==> config.mk <==
export PLATFORM = ihp-sg13g2
export DESIGN_NAME = id_scoreboard_stage
export DESIGN_NICKNAME = d
export VERILOG_FILES = /design/src/rtl/id_pkg.sv /design/src/rtl/id_scoreboard.sv /design/src/rtl/id_scoreboard_stage.sv
export SDC_FILE = /design/constraint.sdc
export NUM_CORES = 1
export LEC_CHECK = 0
export BUFFER_PORTS_ARGS = -buffer_cell sg13g2_buf_2
export CAP_MARGIN = 20
export CORE_MARGIN = 35
export CORE_UTILIZATION = 45
export CTS_CLUSTER_SIZE = 7
export DETAILED_ROUTE_END_ITERATION = 8
export PLACE_DENSITY = 0.7
export SLEW_MARGIN = 10
export SYNTH_ARGS = -nofsm -noshare
export SYNTH_HDL_FRONTEND = slang
export SYNTH_SLANG_ARGS = --single-unit
==> constraint.sdc <==
create_clock -name clk -period 3.1 [get_ports clk]
set_clock_uncertainty 0.1 [all_clocks]
set_input_delay 0.465 -clock clk [delete_from_list [all_inputs] [get_ports clk]]
set_output_delay 0.465 -clock clk [all_outputs]
set_load 0.01 [all_outputs]
==> src/rtl/id_pkg.sv <==
// Shared decode constants for the ID stage: opcode values, instruction field positions
// and the default datapath geometry.
package id_pkg;

   localparam int unsigned XLEN_DEF = 32;
   localparam int unsigned NREG_DEF = 32;
   localparam int unsigned AW_DEF   = 5;
   localparam int unsigned CNTW_DEF = 16;

   localparam int unsigned OPC_HI = 31;
   localparam int unsigned OPC_LO = 26;
   localparam int unsigned RS_HI  = 25;
   localparam int unsigned RS_LO  = 21;
   localparam int unsigned RT_HI  = 20;
   localparam int unsigned RT_LO  = 16;
   localparam int unsigned RD_HI  = 15;
   localparam int unsigned RD_LO  = 11;
   localparam int unsigned IMM_HI = 15;
   localparam int unsigned FN_HI  = 5;

   localparam logic [5:0] OP_RTYPE   = 6'h00;
   localparam logic [5:0] OP_BEQ     = 6'h04;
   localparam logic [5:0] OP_BNE     = 6'h05;
   localparam logic [5:0] OP_ALUI_LO = 6'h08;
   localparam logic [5:0] OP_ALUI_HI = 6'h0F;
   localparam logic [5:0] OP_LD_LO   = 6'h20;
   localparam logic [5:0] OP_LW      = 6'h23;
   localparam logic [5:0] OP_LD_HI   = 6'h25;
   localparam logic [5:0] OP_ST_LO   = 6'h28;
   localparam logic [5:0] OP_SW      = 6'h2B;
   localparam logic [5:0] OP_ST_HI   = 6'h2B;

   typedef enum logic [1:0] {
      DST_NONE,
      DST_RD,
      DST_RT
   } dest_sel_e;

   function automatic dest_sel_e dest_sel(input logic [5:0] op);
      dest_sel_e sel;
      sel = DST_NONE;
      if (op == OP_RTYPE)
         sel = DST_RD;
      else if ((op >= OP_ALUI_LO && op <= OP_ALUI_HI) || (op >= OP_LD_LO && op <= OP_LD_HI))
         sel = DST_RT;
      return sel;
   endfunction

   function automatic logic rt_used(input logic [5:0] op);
      return (op == OP_RTYPE) || (op == OP_BEQ) || (op == OP_BNE) ||
             (op >= OP_ST_LO && op <= OP_ST_HI);
   endfunction

endpackage

==> src/rtl/id_scoreboard.sv <==
// Busy-bit scoreboard: one pending-write flag per architectural register, with a
// set port (issue), a clear port (writeback) and two combinational lookups.
module id_scoreboard
   import id_pkg::*;
#(
   parameter int unsigned NREG = NREG_DEF,
   parameter int unsigned AW   = AW_DEF
) (
   input  logic          clk,
   input  logic          rst_n,
   input  logic          i_set,
   input  logic [AW-1:0] i_set_addr,
   input  logic          i_clr,
   input  logic [AW-1:0] i_clr_addr,
   input  logic [AW-1:0] i_rd_addr1,
   input  logic [AW-1:0] i_rd_addr2,
   output logic          o_busy1,
   output logic          o_busy2
);

   logic [NREG-1:0] r_busy;
   logic [NREG-1:0] w_busy_next;

   // Set is applied after clear so the younger issuing instruction keeps the bit.
   always_comb begin
      w_busy_next = r_busy;
      if (i_clr && (i_clr_addr != '0))
         w_busy_next[i_clr_addr] = 1'b0;
      if (i_set && (i_set_addr != '0))
         w_busy_next[i_set_addr] = 1'b1;
      w_busy_next[0] = 1'b0;
   end

   always_ff @(posedge clk) begin
      if (!rst_n)
         r_busy <= '0;
      else
         r_busy <= w_busy_next;
   end

   assign o_busy1 = r_busy[i_rd_addr1];
   assign o_busy2 = r_busy[i_rd_addr2];

endmodule

==> src/rtl/id_scoreboard_stage.sv <==
// Decode stage: IF/ID holding register, MIPS field decode, busy-bit hazard stall and
// valid/ready issue into ID/EX, with a saturating hazard-stall counter.
module id_scoreboard_stage
   import id_pkg::*;
#(
   parameter int unsigned XLEN = XLEN_DEF,
   parameter int unsigned NREG = NREG_DEF,
   parameter int unsigned AW   = AW_DEF,
   parameter int unsigned CNTW = CNTW_DEF
) (
   input  logic            clk,
   input  logic            rst_n,
   input  logic            if_valid,
   input  logic [XLEN-1:0] if_instr,
   input  logic [XLEN-1:0] if_pc,
   output logic            id_ready,
   output logic [AW-1:0]   readreg1,
   output logic [AW-1:0]   readreg2,
   output logic            id_valid,
   input  logic            ex_ready,
   output logic [XLEN-1:0] id_pc,
   output logic [5:0]      id_opcode,
   output logic [5:0]      id_funct,
   output logic [XLEN-1:0] id_imm,
   output logic [AW-1:0]   id_dest,
   output logic            id_regwrite,
   input  logic            flush,
   input  logic            wb_regwrite,
   input  logic [AW-1:0]   wb_writereg,
   output logic [CNTW-1:0] stall_cnt
);

   logic            r_hold_valid;
   logic [XLEN-1:0] r_instr;
   logic [XLEN-1:0] r_pc;
   logic [CNTW-1:0] r_stall_cnt;

   logic [5:0]    w_opcode;
   logic [AW-1:0] w_rs;
   logic [AW-1:0] w_rt;
   logic [AW-1:0] w_rd;
   logic          w_rt_used;
   logic          w_busy_rs;
   logic          w_busy_rt;
   logic          w_hazard;
   logic          w_issue;

   assign w_opcode  = r_instr[OPC_HI:OPC_LO];
   assign w_rs      = r_instr[RS_HI:RS_LO];
   assign w_rt      = r_instr[RT_HI:RT_LO];
   assign w_rd      = r_instr[RD_HI:RD_LO];
   assign w_rt_used = rt_used(w_opcode);

   always_comb begin
      id_dest = '0;
      case (dest_sel(w_opcode))
         DST_RD:  id_dest = w_rd;
         DST_RT:  id_dest = w_rt;
         default: id_dest = '0;
      endcase
   end

   assign id_regwrite = (id_dest != '0);
   assign id_opcode   = w_opcode;
   assign id_funct    = r_instr[FN_HI:0];
   assign id_imm      = {{(XLEN-16){r_instr[IMM_HI]}}, r_instr[IMM_HI:0]};
   assign id_pc       = r_pc;
   assign readreg1    = w_rs;
   assign readreg2    = w_rt;

   id_scoreboard #(
      .NREG (NREG),
      .AW   (AW)
   ) u_sb (
      .clk        (clk),
      .rst_n      (rst_n),
      .i_set      (w_issue & id_regwrite),
      .i_set_addr (id_dest),
      .i_clr      (wb_regwrite),
      .i_clr_addr (wb_writereg),
      .i_rd_addr1 (w_rs),
      .i_rd_addr2 (w_rt),
      .o_busy1    (w_busy_rs),
      .o_busy2    (w_busy_rt)
   );

   assign w_hazard = r_hold_valid &
                     ((w_busy_rs & (w_rs != '0)) | (w_rt_used & w_busy_rt & (w_rt != '0)));
   assign id_valid = r_hold_valid & ~w_hazard & ~flush;
   assign w_issue  = id_valid & ex_ready;
   assign id_ready = ~r_hold_valid | w_issue | flush;

   // A load takes priority over the clear so issue/flush and refill happen in one cycle.
   always_ff @(posedge clk) begin
      if (!rst_n) begin
         r_hold_valid <= 1'b0;
         r_instr      <= '0;
         r_pc         <= '0;
      end else if (if_valid && id_ready) begin
         r_hold_valid <= 1'b1;
         r_instr      <= if_instr;
         r_pc         <= if_pc;
      end else if (w_issue || flush) begin
         r_hold_valid <= 1'b0;
      end
   end

   always_ff @(posedge clk) begin
      if (!rst_n)
         r_stall_cnt <= '0;
      else if (w_hazard && !flush && (r_stall_cnt != '1))
         r_stall_cnt <= r_stall_cnt + CNTW'(1);
   end

   assign stall_cnt = r_stall_cnt;

endmodule

==> ihp-sg13g2_excerpts/config.mk <==
# Some lines of ihp-sg13g2/config.mk
# The design's config.mk overrides what is set with ?=.
export DONT_USE_CELLS += \
sg13g2_lgcp_1 \
sg13g2_sighold \
sg13g2_slgcp_1 \
sg13g2_dfrbp_2
export MIN_ROUTING_LAYER    ?= Metal2
export MAX_ROUTING_LAYER    ?= Metal5
==> ihp-sg13g2_excerpts/tech.lef <==
# Some lines of ihp-sg13g2/lef/sg13g2_tech.lef
LAYER Metal1
  TYPE ROUTING ;
  DIRECTION HORIZONTAL ;
  PITCH 0.42 ;
  WIDTH 0.16 ;
END Metal1
LAYER Metal2
  TYPE ROUTING ;
  DIRECTION VERTICAL ;
  PITCH 0.48 ;
  WIDTH 0.20 ;
END Metal2
LAYER Metal3
  TYPE ROUTING ;
  DIRECTION HORIZONTAL ;
  PITCH 0.42 ;
  WIDTH 0.20 ;
END Metal3
LAYER Metal4
  TYPE ROUTING ;
  DIRECTION VERTICAL ;
  PITCH 0.48 ;
  WIDTH 0.20 ;
END Metal4
LAYER Metal5
  TYPE ROUTING ;
  DIRECTION HORIZONTAL ;
  PITCH 0.42 ;
  WIDTH 0.20 ;
END Metal5
# Some lines of ihp-sg13g2/lef/sg13g2_stdcell.lef
SITE CoreSite
  CLASS CORE ;
  SIZE 0.48 BY 3.78 ;
END CoreSite
==> ihp-sg13g2_excerpts/setRC.tcl <==
# Some lines of ihp-sg13g2/setRC.tcl
# kohm/um and pF/um, for estimates until the routed wires are extracted.
set_layer_rc -layer Metal2 -resistance 2.53519E-03 -capacitance 1.69121E-04
set_layer_rc -layer Metal3 -resistance 1.54329E-03 -capacitance 1.82832E-04
set_layer_rc -layer Metal4 -resistance 6.31424E-04 -capacitance 1.66454E-04
set_layer_rc -layer Metal5 -resistance 6.84051E-04 -capacitance 8.57431E-05
set_wire_rc -signal -resistance 2.07259E-03 -capacitance 1.73072E-04
set_wire_rc -clock -resistance 2.48603E-03 -capacitance 1.44812E-04
==> ihp-sg13g2_excerpts/cells.lib <==
/* Parts of the Liberty data used for synthesis and timing (excerpt, values as in the source). It
   holds, for a selection of cell families, the type with the most instances after synthesis of the
   first run. Some cells of the worst setup path after layout of the first run are included. Some of
   that path's arcs have their delay table, with only the index points near the path's slews and
   loads. Of an arc's conditions, only those that set its delay on the path are kept. Everything
   else is left out. */
/* ihp-sg13g2/lib/sg13g2_stdcell_typ_1p20V_25C.lib */
library (sg13g2_stdcell_typ_1p20V_25C) {
  delay_model : table_lookup;
  capacitive_load_unit (1,pf);
  leakage_power_unit : "1pW";
  time_unit : "1ns";
  voltage_unit : "1V";
  input_threshold_pct_fall : 50;
  input_threshold_pct_rise : 50;
  nom_temperature : 25;
  nom_voltage : 1.2;
  output_threshold_pct_fall : 50;
  output_threshold_pct_rise : 50;
  slew_lower_threshold_pct_fall : 20;
  slew_lower_threshold_pct_rise : 20;
  slew_upper_threshold_pct_fall : 80;
  slew_upper_threshold_pct_rise : 80;
  operating_conditions (sg13g2_stdcell_typ_1p20V_25C) {
    process : 1;
    temperature : 25;
    voltage : 1.2;
  }
  lu_table_template (TIMING_DELAY_7x7ds1) {
    variable_1 : input_net_transition;
    variable_2 : total_output_net_capacitance;
  }
  cell (sg13g2_a21o_1) {
    area : 12.7008;
    cell_leakage_power : 158.296;
    pin (X) {
      direction : "output";
      function : "((A1*A2)+B1)";
      max_capacitance : 0.3;
      timing () {
        related_pin : "B1";
        timing_sense : positive_unate;
        timing_type : combinational;
        when : "(A1 * !A2)";
        cell_rise (TIMING_DELAY_7x7ds1) {
          index_1 ("0.0186, 0.0966, 0.174");
          index_2 ("0.001, 0.0234, 0.039");
          values ( \
            "0.0528939, 0.119182, 0.162454", \
            "0.0869486, 0.154797, 0.198204", \
            "0.1082, 0.178382, 0.221807" \
          );
        }
      }
    }
    pin (A1) {
      direction : "input";
      capacitance : 0.00271758;
    }
    pin (A2) {
      direction : "input";
      capacitance : 0.00280734;
    }
    pin (B1) {
      direction : "input";
      capacitance : 0.00263163;
    }
  }
  cell (sg13g2_and4_1) {
    area : 14.5152;
    cell_leakage_power : 151.909;
    pin (X) {
      direction : "output";
      function : "(A*B*C*D)";
      max_capacitance : 0.3;
    }
    pin (A) {
      direction : "input";
      capacitance : 0.00236977;
    }
    pin (B) {
      direction : "input";
      capacitance : 0.00249579;
    }
    pin (C) {
      direction : "input";
      capacitance : 0.00249119;
    }
    pin (D) {
      direction : "input";
      capacitance : 0.00249915;
    }
  }
  cell (sg13g2_dfrbpq_1) {
    area : 48.9888;
    cell_leakage_power : 510.516;
    pin (Q) {
      direction : "output";
      function : "IQ";
      max_capacitance : 0.3;
      timing () {
        related_pin : "CLK";
        timing_sense : non_unate;
        timing_type : rising_edge;
        cell_rise (TIMING_DELAY_7x7ds1) {
          index_1 ("0.0186, 0.0966");
          index_2 ("0.001, 0.0234");
          values ( \
            "0.156312, 0.221556", \
            "0.193883, 0.259702" \
          );
        }
      }
    }
    pin (CLK) {
      direction : "input";
      capacitance : 0.00276968;
    }
    pin (D) {
      direction : "input";
      capacitance : 0.00141962;
    }
    pin (RESET_B) {
      direction : "input";
      capacitance : 0.00508666;
    }
    ff (IQ,IQN) {
      clear : "RESET_B'";
      clocked_on : "CLK";
      next_state : "D";
    }
  }
  cell (sg13g2_inv_4) {
    area : 10.8864;
    pin (Y) {
      direction : "output";
      function : "!(A)";
      max_capacitance : 1.2;
      timing () {
        related_pin : "A";
        timing_sense : negative_unate;
        timing_type : combinational;
        cell_rise (TIMING_DELAY_7x7ds1) {
          index_1 ("0.0186, 0.0966, 0.174");
          index_2 ("0.001, 0.0936");
          values ( \
            "0.01671, 0.0844096", \
            "0.031066, 0.126824", \
            "0.0379709, 0.16034" \
          );
        }
      }
    }
    pin (A) {
      direction : "input";
      capacitance : 0.0112211;
    }
  }
  cell (sg13g2_mux2_1) {
    area : 18.144;
    pin (X) {
      direction : "output";
      function : "(!S*A0)+(S*A1)";
      max_capacitance : 0.3;
      timing () {
        related_pin : "S";
        timing_sense : negative_unate;
        timing_type : combinational;
        when : "(A0 * !A1)";
        cell_fall (TIMING_DELAY_7x7ds1) {
          index_1 ("0.174, 0.3294, 0.6408");
          index_2 ("0.001, 0.0234");
          values ( \
            "0.193266, 0.259153", \
            "0.223782, 0.289763", \
            "0.268417, 0.334422" \
          );
        }
      }
    }
    pin (A0) {
      direction : "input";
      capacitance : 0.00278055;
    }
    pin (A1) {
      direction : "input";
      capacitance : 0.00288461;
    }
    pin (S) {
      direction : "input";
      capacitance : 0.00505031;
    }
  }
  cell (sg13g2_nor4_2) {
    area : 21.7728;
    pin (Y) {
      direction : "output";
      function : "!(A+B+C+D)";
      max_capacitance : 0.6;
      timing () {
        related_pin : "D";
        timing_sense : negative_unate;
        timing_type : combinational;
        cell_rise (TIMING_DELAY_7x7ds1) {
          index_1 ("0.0186, 0.0966");
          index_2 ("0.001, 0.0468");
          values ( \
            "0.0622659, 0.339914", \
            "0.0865372, 0.365531" \
          );
        }
      }
    }
    pin (A) {
      direction : "input";
      capacitance : 0.00575888;
    }
    pin (B) {
      direction : "input";
      capacitance : 0.00571716;
    }
    pin (C) {
      direction : "input";
      capacitance : 0.00567206;
    }
    pin (D) {
      direction : "input";
      capacitance : 0.00553397;
    }
  }
}
**The excerpt's cells in the synthesized netlist of the first run**

Instances and area:

| library cell | number | area (um2) |
|---|---|---|
| dfrbpq_1 | 112 | 5486.7 |
| a21o_1 | 71 | 901.8 |
| and4_1 | 68 | 987.0 |
| mux2_1 | 22 | 399.2 |
| nor4_2 | 2 | 43.5 |
| inv_4 | 1 | 10.9 |
| other types (30) | 361 | 3940.8 |
| total | 637 | 11769.9 |

**Cell delays on the worst setup path of the routed design of the first run**

Extracted parasitics: loads include the wires, and delays are computed at the effective capacitance, not at the whole load.

- Path type: register to register
- Launch clock arrival: 0.2992 ns

Arcs:

| library cell | pins | edge in and out | input wire delay (ns) | input slew (ns) | load (pF) | cell delay (ns) | output arrival (ns) |
|---|---|---|---|---|---|---|---|
| dfrbpq_1 | CLK to Q | rise to rise | 0.0000 | 0.0292 | 0.0228 | 0.2249 | 0.5242 |
| buf_1 | A to X | rise to rise | 0.0001 | 0.0991 | 0.0591 | 0.2489 | 0.7732 |
| mux2_1 | S to X | rise to fall | 0.0012 | 0.2449 | 0.0041 | 0.2163 | 0.9907 |
| a221oi_1 | A2 to Y | fall to rise | 0.0000 | 0.0386 | 0.0041 | 0.1544 | 1.1452 |
| nor4_1 | D to Y | rise to fall | 0.0000 | 0.1214 | 0.0063 | 0.0743 | 1.2194 |
| nor4_2 | D to Y | fall to rise | 0.0000 | 0.0589 | 0.0098 | 0.1279 | 1.3474 |
| and4_1 | D to X | rise to rise | 0.0001 | 0.1416 | 0.0359 | 0.2992 | 1.6468 |
| a21oi_2 | A2 to Y | rise to fall | 0.0008 | 0.1612 | 0.0177 | 0.1268 | 1.7744 |
| inv_4 | A to Y | fall to rise | 0.0003 | 0.0816 | 0.0329 | 0.0591 | 1.8338 |
| buf_1 | A to X | rise to rise | 0.0004 | 0.0499 | 0.0271 | 0.1392 | 1.9734 |
| buf_1 | A to X | rise to rise | 0.0003 | 0.1166 | 0.0230 | 0.1534 | 2.1270 |
| buf_1 | A to X | rise to rise | 0.0003 | 0.1008 | 0.0363 | 0.1862 | 2.3135 |
| and4_1 | D to X | rise to rise | 0.0004 | 0.1535 | 0.0045 | 0.1959 | 2.5098 |
| a21o_1 | B1 to X | rise to rise | 0.0000 | 0.0452 | 0.0051 | 0.0766 | 2.5865 |

- Arrival time: 2.5865 ns
- Data required time: 3.1798 ns
- Setup slack: 0.5933 ns

==> impl_metrics.ini, run 1 <==
[timing]
worstMarginPinSlew_ns = 0.4810
setup_viol = 0
finalSetupTns_ns = 0
setup_ws_ns = 0.5933
drv_slew = 0
hold_slack_ns = 0.2066
fmax_ghz = 0.3989
finalHoldViolCount = 0
fin_crit_ns = 2.507
relSlewSlack = 0.8082
drv_fanout = 1
fin_crit_sh = 0.8086
grt_setup_unrepaired = false

[logic_synthesis]
yosys-top-cells-area = dfrbpq_1, and4_1, a21o_1
synth_top_area_share = 0.4662
synth_area_per_cell_um2 = 18.48
yosysUniqueCellTypes = 36
yosysWarnings = 1
syn_area_mm2 = 0.01177
yosysTopAreaCell = dfrbpq_1
seq_area_frac_synth = 0.4662
yosys_register_bits = 112
syn-instance-count = 637

[clock_network]
postCtsSetupRepairBufs = 0
cts_buffer_depth = 2
clk_pin_slew_ns = 0.03
clk_latency_ns = 0.30
h-tree-depth = 4
cts_resized = 0
cts_hold_buf = 0
cts_tree = built
cts_root_buf = buf_8
cts_buffers = 17
clock_sinks = 112

[die]
start_util = 0.4597
core_area_mm2 = 0.02560
die_x_um = 231.7
dieArea_mm2 = 0.05370
die_h_um = 231.7
num_rows = 42
n_tap_cell = 0
ios = 185

[finish]
drive_above_1_share = 0.2271
area_delta_synth_final_pct = 20.58
seq_area_mm2 = 0.005487
fin_nets = 1006
final_util = 0.5543
fillers = 1397
final_common_cell = buf_2
n_antenna_cell = 0
final_cell_mix = buf_2, dfrbpq_1, tiehi
multiInputGateArea_mm2 = 0.004926

[setup_path]
critPathKind = reg2reg
cp_cell_sequence = buf_1 -> mux2_1 -> a221oi_1 -> nor4_1 -> nor4_2 -> and4_1 -> a21oi_2 -> inv_4 -> buf_1 -> buf_1 -> buf_1 -> and4_1 -> a21o_1
crit_path_end_kind = flop
cp_common_cell = buf_1
crit_required_ns = 3.18
critPathMaxStageDelay_ns = 0.30
cp_max_fo = 8
critPathSlowestCell = and4_1
crit_path_start_kind = flop
worst_ep_arrival_time_ns = 2.59

[placed_design]
place_congestion = 0.5935
post-dp-hpwl_um = 24260
pre_cts_ws_ns = 0.6165
io_buffers = 184

[power]
power-per-cell-area_mw_per_mm2 = 248.9
vdd_ir_drop_max_v = 0.004124
p_leak_nw = 798.1

[routing]
dr_wl_metal4_um = 603
vias_per_cell = 5.729
ant_nets = 0
drt_first_pass_iters = 4
num_vias = 5322
drt_iter0_drc = 345
metal3RoutedLength_um = 13840
drc_errors = 0
route.layer.metal2.wl_um = 14790
routed_wl_um = 29240
wire_per_inst_um = 31.48

[outcome]
outcome = complete, but fails checks
violations = fanout limit

[grt]
grt_pass1_vias = 5596
busiest_layer = Metal2
antenna_found_initial = 0
gr-total-overflow = 0
grt_pass1_wl_um = 42230
metal2_usage = 0.1640
grtUsagemetal4 = 0
grt_max_degree = 17
use_metal3 = 0.1205
grt_use_total = 0.07010

[worst_hold_path]
hp-class = reg2reg

[run]
maxCapViolCount = 0
==> layout make-up <==
| class | count | area share |
|---|---|---|
| Sequential cell | 112 | 0.3866 |
| Multi-Input combinational cell | 425 | 0.3471 |
| Inverter | 18 | 0.007287 |
| Timing Repair Buffer | 245 | 0.1489 |
| Tie cell | 112 | 0.05727 |
| Clock buffer | 17 | 0.05280 |
==> critical path, delay by kind of cell, from the launching register on <==
family                 cells  cell delay [ns]
buffers and inverters      5             0.79
and+or+nand+nor            4             0.70
AOI/OAI and AO/OA          3             0.36
DFF                        1             0.22
muxes                      1             0.22
==> Yosys cell counts, drive strengths merged <==
cell type    n
mux2        22
nand2       18
or2          8
a22oi        2
nor4         8
dfrbpq     112
nor2b        9
and2        38
and4        68
inv         18
buf         81
xor2         3
xnor2        2
a221oi       1
o21ai       65
nor3        10
or4          3
mux4         6
nand4        6
a21oi       22
and3         1
a21o        71
or3          1
nand2b      12
tiehi        1
nand3       21
nand3b       1
nor2        27
==> kinds of logic after synthesis <==
group | count (synthesis) | share of synthesized area
simple gates | 231 | 0.2113
compound gates | 161 | 0.1477
flops | 112 | 0.4662
buf+inv | 99 | 0.1147
mux | 28 | 0.05334
xor+xnor | 5 | 0.006166
other cells | 1 | 0.0006166
==> per-layer routing <==
metal / share of wire / vias up
Metal1: - / 2828
Metal2: 0.51 / 2411
Metal3: 0.47 / 83
Metal4: 0.021 / 0
Metal5: 0 / -
==> stage by stage <==
step / cells / cell area (µm²) / power [W]
6_report: 929 / 14190 / 0.003533
5_1_grt: 929 / 14190 / 0.003642
4_1_cts: 929 / 14190 / 0.003559
3_5_place_dp: 912 / 13440 / 0.002381
3_3_place_gp: 912 / 13440 / 0.002379
2_1_floorplan: 748 / 12580 / 0.002283
==> report_power, final <==
| group | internal, W | total, W | switching [W] |
|---|---|---|---|
| Sequential | 0.00202 | 0.00204 | 0.0000267 |
| Combinational | 0.000139 | 0.000318 | 0.000178 |
| Clock | 0.000773 | 0.00117 | 0.000398 |
| Total | 0.00293 | 0.00353 | 0.000603 |
==> flip-flops by register name (all words and copies together), names as in the netlist <==
register,flops
id_pc,32
r_hold_valid,1
r_instr,32
stall_cnt,16
u_sb.r_busy,31
==> final timing paths <==
path                            slack [ns]        end   startpoint  depth (start not counted)
worst max-delay path                  0.59  id_pc[21]  r_instr[23]                         13
worst min-delay path                  0.21   id_pc[5]     id_pc[5]                          1
worst max register to register        0.59  id_pc[21]  r_instr[23]                         13
worst min register to register        0.21   id_pc[5]     id_pc[5]                          1
Power figures use the tool's default switching activity.
==> run 2: changes to the inputs <==
Settings changed: ABC_AREA from default to 1, PLACE_DENSITY 0.7 to 0.73.
Clock period 3.1 ns to 2.23 ns, I/O delays scaled along.
==> impl_metrics.ini, run 2 <==
[finish]
final_common_cell = buf_2
stdcell_count = 1169
fin_nets = 1246
n_antenna_cell = 0
drive_above_1_share = 0.2070
fillers = 1477
final_cell_mix = buf_2, nor2_1, nand2_1
area_delta_synth_final_pct = 26.49

[timing]
drv_slew = 0
worstMarginPinSlew_ns = 0.4280
finalSetupTns_ns = 0
fmax_ghz = 0.4834
fin_crit_sh = 0.9276
relSlewSlack = 0.8293
setup_viol = 0
finalHoldViolCount = 0
drv_fanout = 1
fin_crit_ns = 2.069

[power]
power_frac_seq = 0.564
switching_share = 0.1876
comb_power_share = 0.115
clkPwrFrac = 0.321
power-per-cell-area_mw_per_mm2 = 340.2
p_sw_w = 0.0009554
p_leak_nw = 739.0
vdd_ir_drop_max_v = 0.003902
internal_power_w = 0.004137

[placed_design]
place_congestion = 0.5804
post-dp-hpwl_um = 25880
io_buffers = 184
dp_cells = 1145

[grt]
grt_use_total = 0.07499
metal2_usage = 0.1789
grt_pass1_wl_um = 45680
grtUsagemetal4 = 0
grt_max_degree = 17
use_metal3 = 0.1258
grt_pass1_vias = 6300
gr-total-overflow = 0
busiest_layer = Metal2
antenna_found_initial = 0

[logic_synthesis]
yosys-top-cells-area = dfrbpq_1, nor2_1, nand2_1
yosysWarnings = 1
synth_top_area_share = 0.4635
seq_area_frac_synth = 0.4635
yosysMostFrequentCell = nor2_1
yosysUniqueCellTypes = 31
synth_common_cells = nor2_1, nand2_1, dfrbpq_1
syn-instance-count = 850
yosys_register_bits = 112
synthFlopType = dfrbpq_1
syn_area_mm2 = 0.01184
yosysTopAreaCell = dfrbpq_1
synth_area_per_cell_um2 = 13.93

[die]
num_rows = 42
dieArea_mm2 = 0.05391
n_tap_cell = 0
core_area_mm2 = 0.02568
ios = 185
die_x_um = 232.2
start_util = 0.4609
die_h_um = 232.2

[routing]
vias_per_cell = 5.254
route.layer.metal2.wl_um = 15920
drt_first_pass_iters = 4
ant_nets = 0
routed_wl_um = 30780
drc_errors = 0
metal3RoutedLength_um = 14320
num_vias = 6142
wire_per_inst_um = 26.33
dr_wl_metal4_um = 543
drt_iter0_drc = 334

[run]
maxCapViolCount = 0

[clock_network]
cts_buffer_depth = 2
cts_tree = built
cts_hold_buf = 0
clk_pin_slew_ns = 0.03
clock_sinks = 112
cts_root_buf = buf_8
h-tree-depth = 4
cts_buffers = 17
clk_latency_ns = 0.30

[setup_path]
critPathKind = reg2out
cp_max_fo = 8
crit_path_end_kind = output port
crit_required_ns = 1.80
reg2reg_to = r_instr[29]
reg2regPathDepth = 17
r2r-start = r_instr[18]
worst_ep_arrival_time_ns = 1.63
crit_path_start_kind = flop
worst-r2r-setup-slack_ns = 0.23

[outcome]
outcome = complete, but fails checks
violations = fanout limit

[worst_hold_path]
worst_hold_startpoint = rst_n
holdPathStages = 3
hold-path-endpoint = stall_cnt[14]
hp-class = in2reg
-- run 2: cell types whose count changed after synthesis, moves of 31 or more --
| cell | delta |
|---|---|
| and2_1 | -35 |
| a21o_1 | -71 |
| and4_1 | -68 |
| nand2_1 | +126 |
| nor2_1 | +133 |
| nand3_1 | +67 |
| nand3b_1 | +63 |
| inv_1 | +46 |
| a21oi_1 | +31 |
-- run 2: kinds of logic after synthesis --
family          count (synthesis)  share of synthesized area
compound gates                107                    0.08552
other cells                     1                  0.0006131
buf+inv                       139                    0.09519
simple gates                  489                     0.3527
flops                         112                     0.4635
xor+xnor                        2                   0.002453
-- run 2: final cells by class --
type                            instances  area, µm²  share of cell area
Timing Repair Buffer                  262       2315              0.1546
Multi-Input combinational cell        598       5216              0.3484
Inverter                               68      386.5             0.02581
Sequential cell                       112       5492              0.3668
Tie cell                              112      812.9             0.05429
Clock buffer                           17      749.3             0.05005
-- run 2: power by group through the flow --
stage / logic [W] / registers (W) / clock network, W
3_5_place_dp: 0.000576 / 0.00290 / 0
3_3_place_gp: 0.000570 / 0.00289 / 0
6_report: 0.000586 / 0.00287 / 0.00163
5_1_grt: 0.000656 / 0.00288 / 0.00173
2_1_floorplan: 0.000335 / 0.00290 / 0
4_1_cts: 0.000580 / 0.00287 / 0.00167
-- run 2: metal layers --
metal,up-vias,part of all wire
Metal1,3345,-
Metal2,2693,0.52
Metal3,104,0.47
Metal4,0,0.018
Metal5,-,0
-- run 2: what timing repair did --
action / CTS / global route
setup buffers: 0 / 7
pin swaps: 0 / 4
endpoints found under the setup margin: 1 / 24
cloned: 0 / 0
resized for setup: 5 / 11
-- run 2: worst max-delay path, stage by stage (launching register included) --
cell and delay, ns:
dfrbpq_2 0.23, buf_8 0.10, buf_8 0.08, nand2_1 0.05, nand3_1 0.05, nand3_1 0.09, nand3_1 0.06, nand3_1 0.09
nand2_1 0.06, nand2_1 0.07, o21ai_1 0.13, buf_4 0.13, buf_4 0.10, buf_2 0.09
-- run 2: metrics by stage --
step | area (µm²) | utilization | power, W | setup WS, ns | hold slack, ns
after global placement | 14110 | 0.5496 | 0.003464 | 0.2332 | 0.1838
after CTS | 14880 | 0.5794 | 0.005120 | 0.0001762 | 0.1519
after floorplan | 12640 | - | 0.003234 | 0.6336 | 0.1850
final | 14970 | 0.5830 | 0.005093 | 0.1614 | 0.1640
after global routing | 14970 | 0.5830 | 0.005269 | -0.004733 | 0.1548
after detailed placement | 14110 | 0.5496 | 0.003472 | 0.2065 | 0.1921
-- run 2: worst max path at each step --
| stage | from | endpoint | slack (ns) | depth (start not counted) |
|---|---|---|---|---|
| 2_1_floorplan | stall_cnt[0] | stall_cnt[13] | 0.63 | 14 |
| 3_3_place_gp | r_instr[18] | id_ready | 0.23 | 13 |
| 3_5_place_dp | r_instr[18] | id_pc[11] | 0.21 | 16 |
| 4_1_cts | r_instr[23] | id_ready | 0.0002 | 13 |
| 5_1_grt | r_instr[18] | id_ready | -0.005 | 13 |
| 6_report | r_instr[18] | id_ready | 0.16 | 13 |
==> run 3: changes to the inputs <==
Settings changed: PLACE_DENSITY 0.73 to 0.75.
==> impl_metrics.ini, run 3 (same netlist as run 2, synthesis figures left out) <==
[setup_path]
path_delay_family = simple AND/OR/NAND/NOR gates
reg2reg_to = r_instr[5]
critPathKind = reg2out
cp_max_fo = 6
crit_start = r_instr[18]
critPathBufInv = 5
crit_path_start_kind = flop
r2r-start = r_instr[18]
crit_cells = 14
critPathMaxStageDelay_ns = 0.22
crit_path_end_kind = output port
cp_cell_sequence = buf_8 -> buf_1 -> nand2_1 -> nand3_1 -> nand3_1 -> nor2b_1 -> nor2_1 -> nor2b_1 -> nand2_2 -> nand2_2 -> o21ai_1 -> buf_2 -> buf_8 -> buf_4
endpoint = id_ready
worst-r2r-setup-slack_ns = 0.15
worst_ep_arrival_time_ns = 1.67
crit_required_ns = 1.80
critPathSlowestCell = dfrbpq_2
reg2regPathDepth = 18

[grt]
grt_use_total = 0.07618
antenna_found_initial = 0
grt_max_degree = 17
gr-total-overflow = 0
grt_pass1_wl_um = 46450
grt_pass1_vias = 6339

[finish]
fillers = 1470
final_cell_mix = buf_2, nor2_1, nand2_1
seq_area_mm2 = 0.005492
drive_above_1_share = 0.2131
final_util = 0.5871
n_antenna_cell = 0
area_delta_synth_final_pct = 27.38
fin_nets = 1250
multiInputGateArea_mm2 = 0.005242
final_common_cell = buf_2

[die]
num_rows = 42
dieArea_mm2 = 0.05391
ios = 185
die_h_um = 232.2
n_tap_cell = 0
die_x_um = 232.2
start_util = 0.4609
core_area_mm2 = 0.02568

[routing]
dr_wl_metal4_um = 706
wire_per_inst_um = 26.99
ant_nets = 0
route.layer.metal2.wl_um = 16520
top_layer_used = Metal5
drc_errors = 0
num_vias = 6274
vias_per_cell = 5.349
drt_first_pass_iters = 4
routed_wl_um = 31660
metal3RoutedLength_um = 14370
drt_iter0_drc = 324

[timing]
hold_slack_ns = 0.1509
relSlewSlack = 0.8354
finalSetupTns_ns = 0
worstMarginPinSlew_ns = 0.4127
finalHoldViolCount = 0
fin_crit_sh = 0.9450
drv_fanout = 1
setup_ws_ns = 0.1227
fin_crit_ns = 2.107
fmax_ghz = 0.4745
drv_slew = 0
setup_viol = 0

[power]
power-per-cell-area_mw_per_mm2 = 338.5
p_leak_nw = 735.5
vdd_ir_drop_max_v = 0.008950

[clock_network]
cts_hold_buf = 0
clk_pin_slew_ns = 0.03
clock_sinks = 112
clk_latency_ns = 0.30
cts_root_buf = buf_8
cts_buffers = 17
cts_buffer_depth = 2
cts_tree = built
h-tree-depth = 4

[run]
maxCapViolCount = 0

[placed_design]
place_congestion = 0.5869
pre_cts_ws_ns = 0.1040
post-dp-hpwl_um = 26290
io_buffers = 184

[outcome]
outcome = complete, but fails checks
violations = fanout limit

[worst_hold_path]
hp-class = in2reg
run 3: cell types whose count changed in the layout (fill, tap and decap cells not counted), sizes merged:
cell and delta:
buf +4
run 3: worst register-to-register path, stage by stage, from the launching register on:
cell	delay [ns]
dfrbpq_2	0.22
buf_8	0.10
buf_1	0.07
nand2_1	0.05
nand3_1	0.04
nand3_1	0.10
nor2b_1	0.10
nor2_1	0.09
nor2b_1	0.06
nand2_2	0.04
nand2_2	0.05
o21ai_1	0.13
buf_2	0.13
buf_1	0.09
buf_1	0.15
buf_1	0.20
nand3b_1	0.13
nand2_1	0.06
nor2_1	0.04
run 3: final cells by class:
type                    instances  area share
flip-flops and latches        112      0.3643
multi-input cells             598      0.3477
repair buffers                266      0.1591
tie cells                     112     0.05391
clock buffers                  17     0.04970
inverters                      68     0.02539
run 3: worst min-delay path by stage:
stage                         from              to  slack [ns]  depth (start not counted)
floorplan           u_sb.r_busy[2]  u_sb.r_busy[2]        0.19                          2
global placement      stall_cnt[2]    stall_cnt[2]        0.18                          2
detailed placement    stall_cnt[8]    stall_cnt[8]        0.19                          2
CTS                          rst_n     r_instr[21]        0.14                          3
global route                 rst_n     r_instr[21]        0.14                          3
finish                       rst_n     r_instr[21]        0.15                          3
run 3: metrics by stage:
step	instance area, µm²	instances	power [W]
floorplan	12640	961	0.003234
global placement	14150	1145	0.003464
detailed placement	14150	1145	0.003476
CTS	14920	1163	0.005120
global route	15080	1173	0.005283
finish	15080	1173	0.005104
run 3: metal layers:
metal	GRT usage	up-vias
Metal5	0	-
Metal2	0.1828	2784
Metal1	-	3352
Metal3	0.1269	136
Metal4	0	2
run 3: power breakdown:
group / internal (W) / switching, W
registers: 0.00283 / 0.0000487
logic: 0.000245 / 0.000354
clock network: 0.00107 / 0.000557
run 3: timing repair:
item                                   4_1_cts  5_1_grt
setup endpoints to repair                    2       26
setup buffers                                1       10
pin swaps                                    1        3
resized for setup                            6       15
endpoints found under the hold margin        0        0
